`src/rtl/con_mdr_pcinc_unit.sv`:
```
// con_mdr_pcinc_unit: CON flip-flop, memory data register and PC incrementer.
// These three datapath helpers sit beside the bus mux and work independently.
//
// Ports
//   clk, clr     : system clock; synchronous active-high reset
//   con_in       : load strobe for the branch-condition flop
//   ir           : instruction register; C2 = ir[COND_LSB+1:COND_LSB]
//   bus_in       : bus value; holds R[Ra] while CON is evaluated, and is an MDR source
//   branch_flag  : registered branch-taken flag
//   mdr_in       : MDR load enable
//   mdr_read     : MDR source select (1 = mem_data_in, 0 = bus_in)
//   mem_data_in  : RAM read data
//   mdr_out      : MDR contents
//   inc_pc       : when 1, pc_inc_out = pc_in + PC_STEP
//   pc_in        : current PC value
//   pc_inc_out   : next-PC value (combinational)
module con_mdr_pcinc_unit #(
  parameter int WIDTH    = 32,
  parameter int PC_STEP  = 1,
  parameter int COND_LSB = 19
) (
  input  logic             clk,
  input  logic             clr,
  input  logic             con_in,
  input  logic [WIDTH-1:0] ir,
  input  logic [WIDTH-1:0] bus_in,
  output logic             branch_flag,
  input  logic             mdr_in,
  input  logic             mdr_read,
  input  logic [WIDTH-1:0] mem_data_in,
  output logic [WIDTH-1:0] mdr_out,
  input  logic             inc_pc,
  input  logic [WIDTH-1:0] pc_in,
  output logic [WIDTH-1:0] pc_inc_out
);

  typedef enum logic [1:0] {
    C_BRZR = 2'b00,
    C_BRNZ = 2'b01,
    C_BRPL = 2'b10,
    C_BRMI = 2'b11
  } cond_e;

  localparam logic [WIDTH-1:0] STEP = WIDTH'(PC_STEP);

  cond_e c2;
  logic  bus_zero;
  logic  bus_neg;
  logic  cond_taken;

  logic [WIDTH-1:0] mdr_d;

  assign c2       = cond_e'(ir[COND_LSB+1:COND_LSB]);
  assign bus_zero = (bus_in == '0);
  assign bus_neg  = bus_in[WIDTH-1];

  // Zero is treated as positive for brpl.
  always_comb begin
    cond_taken = 1'b0;
    unique case (c2)
      C_BRZR: cond_taken = bus_zero;
      C_BRNZ: cond_taken = !bus_zero;
      C_BRPL: cond_taken = !bus_neg;
      C_BRMI: cond_taken = bus_neg;
      default: cond_taken = 1'b0;
    endcase
  end

  assign mdr_d = mdr_read ? mem_data_in : bus_in;

  always_ff @(posedge clk) begin
    if (clr) begin
      branch_flag <= 1'b0;
    end else if (con_in) begin
      branch_flag <= cond_taken;
    end
  end

  always_ff @(posedge clk) begin
    if (clr) begin
      mdr_out <= '0;
    end else if (mdr_in) begin
      mdr_out <= mdr_d;
    end
  end

  // Wraps modulo 2^WIDTH; the carry is dropped.
  assign pc_inc_out = inc_pc ? (pc_in + STEP) : pc_in;

endmodule

```
`config.mk`:
```
export PLATFORM = ihp-sg13g2
export DESIGN_NAME = con_mdr_pcinc_unit
export DESIGN_NICKNAME = d
export VERILOG_FILES = /design/src/rtl/con_mdr_pcinc_unit.sv
export SDC_FILE = /design/constraint.sdc
export NUM_CORES = 1
export LEC_CHECK = 0
export BUFFER_PORTS_ARGS = -buffer_cell sg13g2_buf_4
export CAP_MARGIN = 0
export CORE_MARGIN = 20
export CORE_UTILIZATION = 44
export DETAILED_ROUTE_END_ITERATION = 8
export GPL_TIMING_DRIVEN = 0
export PLACE_DENSITY = 0.81
export SETUP_SLACK_MARGIN = 0.1
export SYNTH_ARGS = -nofsm -noshare
export SYNTH_HDL_FRONTEND = slang
export SYNTH_SLANG_ARGS = --single-unit
```
`constraint.sdc`:
```
create_clock -name clk -period 1.4 [get_ports clk]
set_input_delay 0.21 -clock clk [delete_from_list [all_inputs] [get_ports clk]]
set_output_delay 0.21 -clock clk [all_outputs]
set_load 0.02 [all_outputs]
```
==> impl_results.md, run 1 <==
* Post-Route Utilization at 0.842
* Detail Placement HPWL at 12.6 mm
* Clk slew on worst S/H paths at 50 ps
* ANT nets after route at 0
* Post-synth top area cell: dfrbpq_1
* Synth cell count leaders: a21oi_1 (34), nor2_1 (34), dfrbpq_1 (33), mux2_1 (33), nor2b_1 (33)
* Die W at 140 um
* WHS Endpoint: mdr_out[16]
* Pwr Total at 2530 uW
* Main synth FF type: dfrbpq_1
* Reg2reg setup slack at 750 ps
* Core area at 9390 sq um
* Worst Path Arrival at 1280 ps
* Fmax at 0.670 GHz
* Hold Fails Final Rpt at 0
* Clock Path Buffers at 2
* Clock insertion delay at the later pin of the skew report at 230 ps
* Vias in the first global route at 2992
* YS warnings at 1
* WHS at 209 ps
* CP Buf/Inv Count at 7
* Lkg Pwr at 0.176 uW
* # setup viols final at 25
* Power Dens Cells at 319 nW/um^2
* Place WS at -417 ps
* Tcrit/Tclk final at 1.07
* First-pass GRT wire length at 22.4 mm
* Routed len/inst at 29.3 um
* Num CTS Buffers at 9
* Crit-path max cell delay at 170 ps
* Share of cells above drive strength 1 at 0.360
* Placer Congestion at 0.583
* Placed cell count at 495
* Crit. End Element: primary output
* Post-synthesis sequential area ratio at 0.369
* # DRC at 0
* Minimum clock period at 1490 ps
* Crit-path cells: buf_16, and4_1, buf_8, and3_1, buf_8, buf_16, buf_16, buf_16, nand3_1, xnor2_1, buf_4
* Worst-Margin Slew at 249 ps
* Via density at 5.55
* Hold_sp: clr
* Largest net degree at the start of global routing at 9
* Row count at 25
* Critical path's slowest cell: and4_1
* Reg-to-reg endpoint: branch_flag
* Die area at 19500 sq um
* VDD IR max at 2170 uV
* Hold Path Cell Cnt at 2
* DRT Pass-1 Iters at 4
* Avg Inst Size Synth at 15.5 sq um
* Syn-to-layout area delta at 80.5%
* Critical path startpoint category: input port
* Clock skew at 0 ps
* Gate count after technology mapping at 283
* Largest fanout on the critical path at 8
* Sink Count at 33
* Antenna diode count at 0
* Setup ws final at -93.1 ps
* Most used cell, CP: buf_16
* Max-fanout violation count at 0
* Status: finished, violations left
* Htree depth at 3
* Fillers at 358
* Failing checks: negative setup slack
* Count of input and output buffers at 165
* Non-filler cells, final at 541
* Hold buffer count at cts at 0
* Top cell type's share of synthesized area at 0.369
* Worst rel slew slack at 0.901
* Post-synthesis register bit count at 33
* DR iter-0 viols at 224
* Final wirelength at 15.9 mm
* Tap Cells at 0
* Worst setup path category: input port to primary output
* Slew Viols, Final at 0
* Worst min path class: input port to flip-flop
* Mapped cell area at 4380 sq um
* Worst R2R Path Depth at 4
* Total track usage at 0.106
* Grt ovf at 0
* Via total after detailed routing at 3003
* Reg-to-Reg Start: branch_flag
* Post-synthesis cell type count at 22
* Die H at 140 um
* Max Cap Violations at 0
* Area contributors post-synth: dfrbpq_1 (37%), mux2_1 (14%), xnor2_1 (8.9%)
* Top Ports at 199
* RSZ-0062 raised after global routing: yes
* CTS tree: done
* Starting Density at 0.466
* Number of antenna violations at the first check in global routing at 0
* Top Family by Delay on Critical Path: buffers and inverters
* Critical Path RT at 1190 ps
* Layout Nets at 670
* Clock Tree Root: buf_4
==> repair_timing <==
action	in CTS	in global routing
endpoints found under the setup margin	23	26
pin swaps	28	23
resized for setup	27	9
setup buffers	16	14
==> stage by stage <==
step                setup TNS (ps)  cell area (sq um)
floorplan                        0               4610
global placement              -161               7010
detailed placement           -4950               7120
CTS                           -334               7730
global route                 -2420               7910
finish                       -1070               7910
==> state kept, by name (all words and copies together), names as in the netlist <==
name,count
mdr_out,32
branch_flag,1
==> cell families after synthesis <==
logic type / synth area share
AO/OA/AOI/OAI: 0.0725
flip-flops: 0.369
AND/OR/NAND/NOR: 0.264
multiplexers: 0.137
buffers and inverters: 0.0464
XOR/XNOR: 0.109
other: 0.00166
==> area by class of cell <==
cell class	count	area (sq um)	share of cell area
plain buffers	20	232	0.0294
clock buffers	9	131	0.0165
clock inverters	7	38.1	0.00482
inverters	2	10.9	0.00138
multi-input cells	227	2600	0.329
flip-flops and latches	33	1620	0.204
tie cells	33	240	0.0303
repair buffers	210	3040	0.384
==> where the power goes <==
group / total [uW] / internal [uW] / switching [uW]
Clock: 515 / 251 / 264
Sequential: 1360 / 1340 / 20.0
Combinational: 652 / 379 / 273
Total: 2530 / 1970 / 556
==> how the worst max path moves through the flow <==
stage / cells after the start / startpoint / to / slack [ps]
5_1_grt: 10 / pc_in[1] / pc_inc_out[21] / -150
6_report: 11 / pc_in[0] / pc_inc_out[23] / -90
3_3_place_gp: 7 / pc_in[1] / pc_inc_out[31] / -60
2_1_floorplan: 5 / pc_in[2] / pc_inc_out[31] / 140
3_5_place_dp: 11 / pc_in[2] / pc_inc_out[23] / -420
4_1_cts: 11 / pc_in[0] / pc_inc_out[23] / -50
==> cells in the final DEF (no fill, tap or decap), drive strengths merged, types with 9 or more instances in the layout <==
cell type / instances
nand4: 12
inv: 9
mux2: 33
a21oi: 34
xnor2: 27
nor2b: 33
nand3: 11
nor4: 10
dfrbpq: 33
nor2: 34
tiehi: 33
buf: 239
==> layer usage <==
metal	wire (um)	vias to the layer above	global-route usage
Metal1	-	1489	-
Metal2	9100	1407	0.292
Metal3	6060	107	0.146
Metal4	713	0	0.00432
Metal5	0	-	0
No activity file was read; power rests on OpenSTA's default activity.
==> run 2: changes to the inputs <==
--- a/config.mk
+++ b/config.mk
@@ -5,13 +5,14 @@
 export SDC_FILE = /design/constraint.sdc
 export NUM_CORES = 1
 export LEC_CHECK = 0
+export ABC_AREA = 1
 export BUFFER_PORTS_ARGS = -buffer_cell sg13g2_buf_4
 export CAP_MARGIN = 0
 export CORE_MARGIN = 20
-export CORE_UTILIZATION = 44
+export CORE_UTILIZATION = 42
 export DETAILED_ROUTE_END_ITERATION = 8
 export GPL_TIMING_DRIVEN = 0
-export PLACE_DENSITY = 0.81
+export PLACE_DENSITY = 0.91
 export SETUP_SLACK_MARGIN = 0.1
 export SYNTH_ARGS = -nofsm -noshare
 export SYNTH_HDL_FRONTEND = slang
==> run 2 against run 1 <==
The run still ends with negative setup slack unresolved. Register-to-register slack better by 160 ps. Via count is 17% higher. Flip-flop and latch count stayed put. Area after synthesis is 9.4% lower. Setup slack worse by 900 ps. First-iteration DRC count is 51% higher. Total power is 0.23% lower. Critical path depth is 14 higher. Sequential power hardly changed. Clock power is 4% lower. Design area hardly changed. Combinational power hardly changed. Critical path type unchanged. Critical endpoint is now pc_inc_out[4]. Largest cell class unchanged.
==> impl_results.md, run 2 <==
* Critical Path RT at 1190 ps (about the same)
* Vias in the first global route at 3344 (+12%)
* Status: finished, violations left
* Largest family of logic cells by synthesized area: compound AO/OA/AOI/OAI gates
* Final wirelength at 18.6 mm (+17%)
* Total track usage at 0.124 (+0.0181)
* Post-synth top area cell: dfrbpq_1
* Worst Path Arrival at 2180 ps (+900 ps)
* Die area at 18800 sq um (-3.6%)
* Detail Placement HPWL at 12.5 mm (-0.53%)
* Clock Tree Root: buf_4
* Worst-Margin Slew at 216 ps (-32.6 ps)
* Crit-path max cell delay at 140 ps (-30 ps)
* Core area at 9160 sq um (-2.4%)
* Power share of the clock group at 0.197 (-0.007)
* Simple logic cell fraction of the synthesized area at 0.210 (-0.0541)
* Most used cell, CP: buf_2
* Hold Path Cell Cnt at 2 (unchanged)
* Internal power at 1940 uW (-1.6%)
* Placer Congestion at 0.628 (+7.7%)
* Main synth FF type: dfrbpq_1
* Antenna diode count at 0 (unchanged)
* CTS tree: done
* Critical path's slowest cell: nor3_2
* Commonest non-fill, non-tap cells in the layout: buf_4 (164), buf_1 (70), a21oi_1 (68)
* Minimum clock period at 2390 ps (+899 ps)
* Worst rel slew slack at 0.914 (+0.0130)
* Layout Nets at 725 (+8.2%)
* Critical path startpoint category: input port
* Worst setup path category: input port to primary output
* Switching Share at 0.231 (+0.0106)
* Post-synthesis compound-gate area fraction at 0.256 (+0.183)
* ANT nets after route at 0 (unchanged)
* Starting Density at 0.433 (-0.0332)
* Area contributors post-synth: dfrbpq_1 (41%), a21oi_1 (17%), nand2_1 (8.4%)
* Clk slew on worst S/H paths at 40 ps (about the same)
* Via density at 5.90 (+6.2%)
* Largest net degree at the start of global routing at 9 (unchanged)
* Slew Viols, Final at 0 (unchanged)
* Via total after detailed routing at 3514 (+17%)
* CP Buf/Inv Count at 21 (+14)
* Post-synthesis register bit count at 33 (unchanged)
* Mapped cell area at 3970 sq um (-9.4%)
* DR iter-0 viols at 338 (+51%)
* Sequential Power Share at 0.544 (+0.006)
* Top cell type's share of synthesized area at 0.407 (+0.0381)
* Share of cells above drive strength 1 at 0.406 (+0.0456)
* Num CTS Buffers at 9 (unchanged)
* Tap Cells at 0 (unchanged)
* Clock Path Buffers at 2 (unchanged)
* Fmax at 0.418 GHz (-38%)
* Failing checks: negative setup slack
* Lkg Pwr at 0.175 uW (-0.76%)
* Combinational power share at 0.259 (about the same)
* Post-synthesis mux area share at 0 (-0.137)
* VDD IR max at 8890 uV (+310%)
* Largest register by flop count: mdr_out
* Post-synthesis cell type count at 20 (-9.1%)
* Syn-to-layout area delta at 99.1%
* Setup ws final at -992 ps (-899 ps)
* Max FFs per register at 32 (unchanged)
* Hold Fails Final Rpt at 0 (unchanged)
* WHS at 145 ps (-64.4 ps)
* Tcrit/Tclk final at 1.71 (+0.642)
* Place WS at -1380 ps (-963 ps)
* First-pass GRT wire length at 25.5 mm (+14%)
* Count of input and output buffers at 166 (+0.61%)
* Worst R2R Path Depth at 2 (-2)
* Crit. path cell count at 25 (+14)
* YS warnings at 1 (unchanged)
* Most frequent cell after synthesis: a21oi_1
* Die H at 137 um (-1.8%)
* Clock skew at 0 ps (unchanged)
* Top flop regs: mdr_out (32), branch_flag (1)
* Worst min path class: input port to flip-flop
* Gate count after technology mapping at 297 (+4.9%)
* Top Family by Delay on Critical Path: buffers and inverters
* Row count at 25 (unchanged)
* # DRC at 0 (unchanged)
* RSZ-0062 raised after global routing: yes
* Sink Count at 33 (unchanged)
* Top Ports at 199 (unchanged)
* Largest fanout on the critical path at 4 (-4)
* Sw Pwr at 582 uW (+4.6%)
* Max Cap Violations at 0 (unchanged)
* Synth cell count leaders: a21oi_1 (76), nand2_1 (46), o21ai_1 (36)
* Htree depth at 3 (unchanged)
* Crit. End Element: primary output
* Clock insertion delay at the later pin of the skew report at 220 ps (about the same)
* Die W at 137 um (-1.8%)
* Avg Inst Size Synth at 13.4 sq um (-14%)
* Power Dens Cells at 319 nW/um^2 (-0.19%)
* Max-fanout violation count at 0 (unchanged)
* Routed len/inst at 31.2 um (+6.3%)
* Commonest non-fill, non-tap cell in the layout: buf_4
* Grt ovf at 0 (unchanged)
* Xor-xnor portion of the synthesized cell area at 0.0585 (-0.0509)
* # setup viols final at 30 (+20%)
* Post-synthesis sequential area ratio at 0.407 (+0.0381)
* Number of antenna violations at the first check in global routing at 0 (unchanged)
* DRT Pass-1 Iters at 5 (+1)
-- run 2: layout make-up --
type	count	area, sq um
clock buffers	9	131
repair buffers	251	3420
multi-input cells	224	2180
clock inverters	7	38.1
inverters	21	131
plain buffers	18	147
flip-flops and latches	33	1620
tie cells	33	240
fillers	298	1260
-- run 2: final timing paths --
check              start            end  slack [ps]
max reg2reg   mdr_out[6]     mdr_out[6]         910
max               inc_pc  pc_inc_out[4]        -990
min reg2reg  mdr_out[29]    mdr_out[29]         330
min               con_in    branch_flag         140
-- run 2: cell families (layout without fill, tap and decap cells) --
group / after synthesis / count (layout)
buffers and inverters: 39 / 306
XOR/XNOR: 16 / 16
flip-flops: 33 / 33
AO/OA/AOI/OAI: 112 / 112
AND/OR/NAND/NOR: 96 / 96
other: 1 / 33
-- run 2: metrics by stage --
stage	area [sq um]	instances	TNS, ps	power [uW]	utilization
2_1_floorplan	4240	329	-10230	1590	-
3_3_place_gp	6650	495	-17000	1930	0.726
3_5_place_dp	6770	512	-20760	1960	0.739
4_1_cts	7660	590	-15590	2470	0.836
5_1_grt	7900	596	-26270	2610	0.863
6_report	7900	596	-23230	2520	0.863
-- run 2: worst reg2reg max path, stage by stage (launching register included) --
cell	delay, ps
dfrbpq_1	200
o21ai_1	80
a21oi_1	90
-- run 2: power by group through the flow --
stage | registers [uW] | clock network, uW | logic [uW]
2_1_floorplan | 1410 | 0 | 172
3_3_place_gp | 1380 | 0 | 548
3_5_place_dp | 1380 | 0 | 575
4_1_cts | 1370 | 499 | 604
5_1_grt | 1370 | 545 | 687
6_report | 1370 | 496 | 653
-- run 2: layer usage --
metal	up-vias	routed length (um)	GRT usage
Metal1	1617	-	-
Metal2	1628	8540	0.304
Metal3	249	8340	0.194
Metal4	20	1550	0.0106
Metal5	-	155	0
-- run 2: repair_timing --
item,in CTS,in global routing
hold buffers,0,0
setup buffers,62,6
setup endpoints to repair,25,30
pin swaps,17,17
gates resized for setup,39,36
==> run 3: changes to the inputs <==
==> constraint.sdc (replaced) <==
create_clock -name clk -period 2.48 [get_ports clk]
set_input_delay 0.372 -clock clk [delete_from_list [all_inputs] [get_ports clk]]
set_output_delay 0.372 -clock clk [all_outputs]
set_load 0.02 [all_outputs]
==> run 3 against run 2 <==
Global-route usage fell by 1.9 points. Setup slack improved by 810 ps. Critical path type unchanged. Clock power fell by 44%. Die area did not move. The flow still finishes with violations (negative setup slack).
==> impl_results.md, run 3 (synthesized netlist as in run 2, its figures left out) <==
* Status: finished, violations left
* Failing checks: negative setup slack
* Setup ws final at -184 ps (+808 ps)
* RSZ-0062 raised after global routing: yes
* Syn-to-layout area delta at 89.5%
* Tap Cells at 0 (unchanged)
* Worst rel slew slack at 0.917 (+0.00297)
* ANT nets after route at 0 (unchanged)
* Hold buffer count at cts at 0 (unchanged)
* Lkg Pwr at 0.182 uW (+3.9%)
* Total track usage at 0.105 (-0.0186)
* Critical path startpoint category: input port
* Clock Path Buffers at 2 (unchanged)
* Grt ovf at 0 (unchanged)
* Layout Nets at 704 (-2.9%)
* WHS at 298 ps (+154 ps)
* Largest net degree at the start of global routing at 9 (unchanged)
* Tcrit/Tclk final at 1.07
* Worst min path class: input port to flip-flop
* Clock insertion delay at the later pin of the skew report at 220 ps (about the same)
* Die H at 137 um (unchanged)
* Via density at 5.56 (-5.7%)
* Largest register by flop count: mdr_out
* CTS tree: done
* DRT Pass-1 Iters at 4 (-1)
* Htree depth at 3 (unchanged)
* Max Cap Violations at 0 (unchanged)
* Row count at 25 (unchanged)
* Max-fanout violation count at 0 (unchanged)
* # DRC at 0 (unchanged)
* Num CTS Buffers at 9 (unchanged)
* Clock skew at 0 ps (unchanged)
* Worst Path Arrival at 2290 ps (+110 ps)
* Commonest non-fill, non-tap cell in the layout: buf_4
* Critical Path RT at 2110 ps (+920 ps)
* Starting Density at 0.433 (unchanged)
* Final wirelength at 16.5 mm (-11%)
* # setup viols final at 11 (-63%)
* Core area at 9160 sq um (unchanged)
* Via total after detailed routing at 3198 (-9.0%)
* Power Dens Cells at 186 nW/um^2 (-42%)
* Clk slew on worst S/H paths at 40 ps (about the same)
* Minimum clock period at 2660 ps
* Count of input and output buffers at 166 (unchanged)
* VDD IR max at 1900 uV (-79%)
* Vias in the first global route at 3029 (-9.4%)
* Max FFs per register at 32 (unchanged)
* Hold Fails Final Rpt at 0 (unchanged)
* Worst setup path category: input port to primary output
* Top Ports at 199 (unchanged)
* DR iter-0 viols at 195 (-42%)
* Share of cells above drive strength 1 at 0.377 (-0.0286)
* First-pass GRT wire length at 21.9 mm (-14%)
* Placer Congestion at 0.621 (-1.0%)
* Sink Count at 33 (unchanged)
* Routed len/inst at 28.6 um (-8.2%)
* Die area at 18800 sq um (unchanged)
* Post-Route Setup TNS at -825 ps (+22410 ps)
* Largest fanout on the critical path at 2 (-2)
* Detail Placement HPWL at 11.9 mm (-5.2%)
* Die W at 137 um (unchanged)
* Antenna diode count at 0 (unchanged)
* Worst-Margin Slew at 209 ps (-7.46 ps)
* Number of antenna violations at the first check in global routing at 0 (unchanged)
* Top flop regs: mdr_out (32), branch_flag (1)
* Clock Tree Root: buf_4
* Slew Viols, Final at 0 (unchanged)
* Commonest non-fill, non-tap cells in the layout: buf_4 (168), a21oi_1 (71), buf_1 (67)
* Fmax at 0.375 GHz
* Crit. End Element: primary output
==> run 3: what timing repair did <==
| item | 4_1_cts | 5_1_grt |
|---|---|---|
| endpoints found under the setup margin | 15 | 17 |
| setup buffers | 32 | 15 |
| resized for setup | 13 | 30 |
| pin swaps | 9 | 19 |
==> run 3: path summary, 6_finish.rpt <==
kind / from / to / slack (ps) / cells past startpoint
hold reg to reg: mdr_out[27] / mdr_out[27] / 330 / 2
setup reg to reg: mdr_out[22] / mdr_out[22] / 1990 / 2
setup / recovery: inc_pc / pc_inc_out[7] / -180 / 24
hold / removal: con_in / branch_flag / 300 / 2
==> run 3: critical path: stages <==
cell	delay, ps
buf_16	50
nand2_2	60
nor3_2	120
nand4_1	160
buf_1	110
buf_1	70
buf_1	70
buf_1	60
buf_1	70
buf_1	70
buf_1	60
buf_1	60
buf_1	70
buf_1	70
buf_1	70
buf_1	70
buf_1	70
buf_2	80
buf_1	80
buf_1	70
buf_2	70
o21ai_1	80
nor2b_1	120
buf_4	120
==> run 3: metal layers <==
metal	GRT usage	routed length, um	part of all wire	vias to the layer above
Metal1	-	-	-	1575
Metal2	0.269	8420	0.51	1469
Metal3	0.164	7080	0.43	154
Metal4	0	969	0.059	0
Metal5	0	0	0	-
==> run 3: final cells by class <==
type,count,area [sq um]
clock buffer,9,131
inverter,21,127
tie,33,240
timing repair buffer,230,3070
multi-input combinational,224,2150
sequential,33,1620
buffer,18,147
fill,352,1640
clock inverter,7,38.1
==> run 3: report_power, final <==
group / switching, uW / total, uW / internal [uW]
registers: 13.7 / 773 / 760
logic: 164 / 346 / 181
clock network: 137 / 278 / 141
==> run 3: metrics by stage <==
stage | cell area [sq um] | worst slack, ps | cells | util | power (uW)
floorplan | 4220 | 18.5 | 329 | - | 894
global placement | 6630 | -342 | 495 | 0.724 | 1090
detailed placement | 6750 | -587 | 512 | 0.737 | 1100
CTS | 7240 | 51.3 | 560 | 0.790 | 1390
global route | 7520 | -267 | 575 | 0.821 | 1450
finish | 7520 | -184 | 575 | 0.821 | 1400
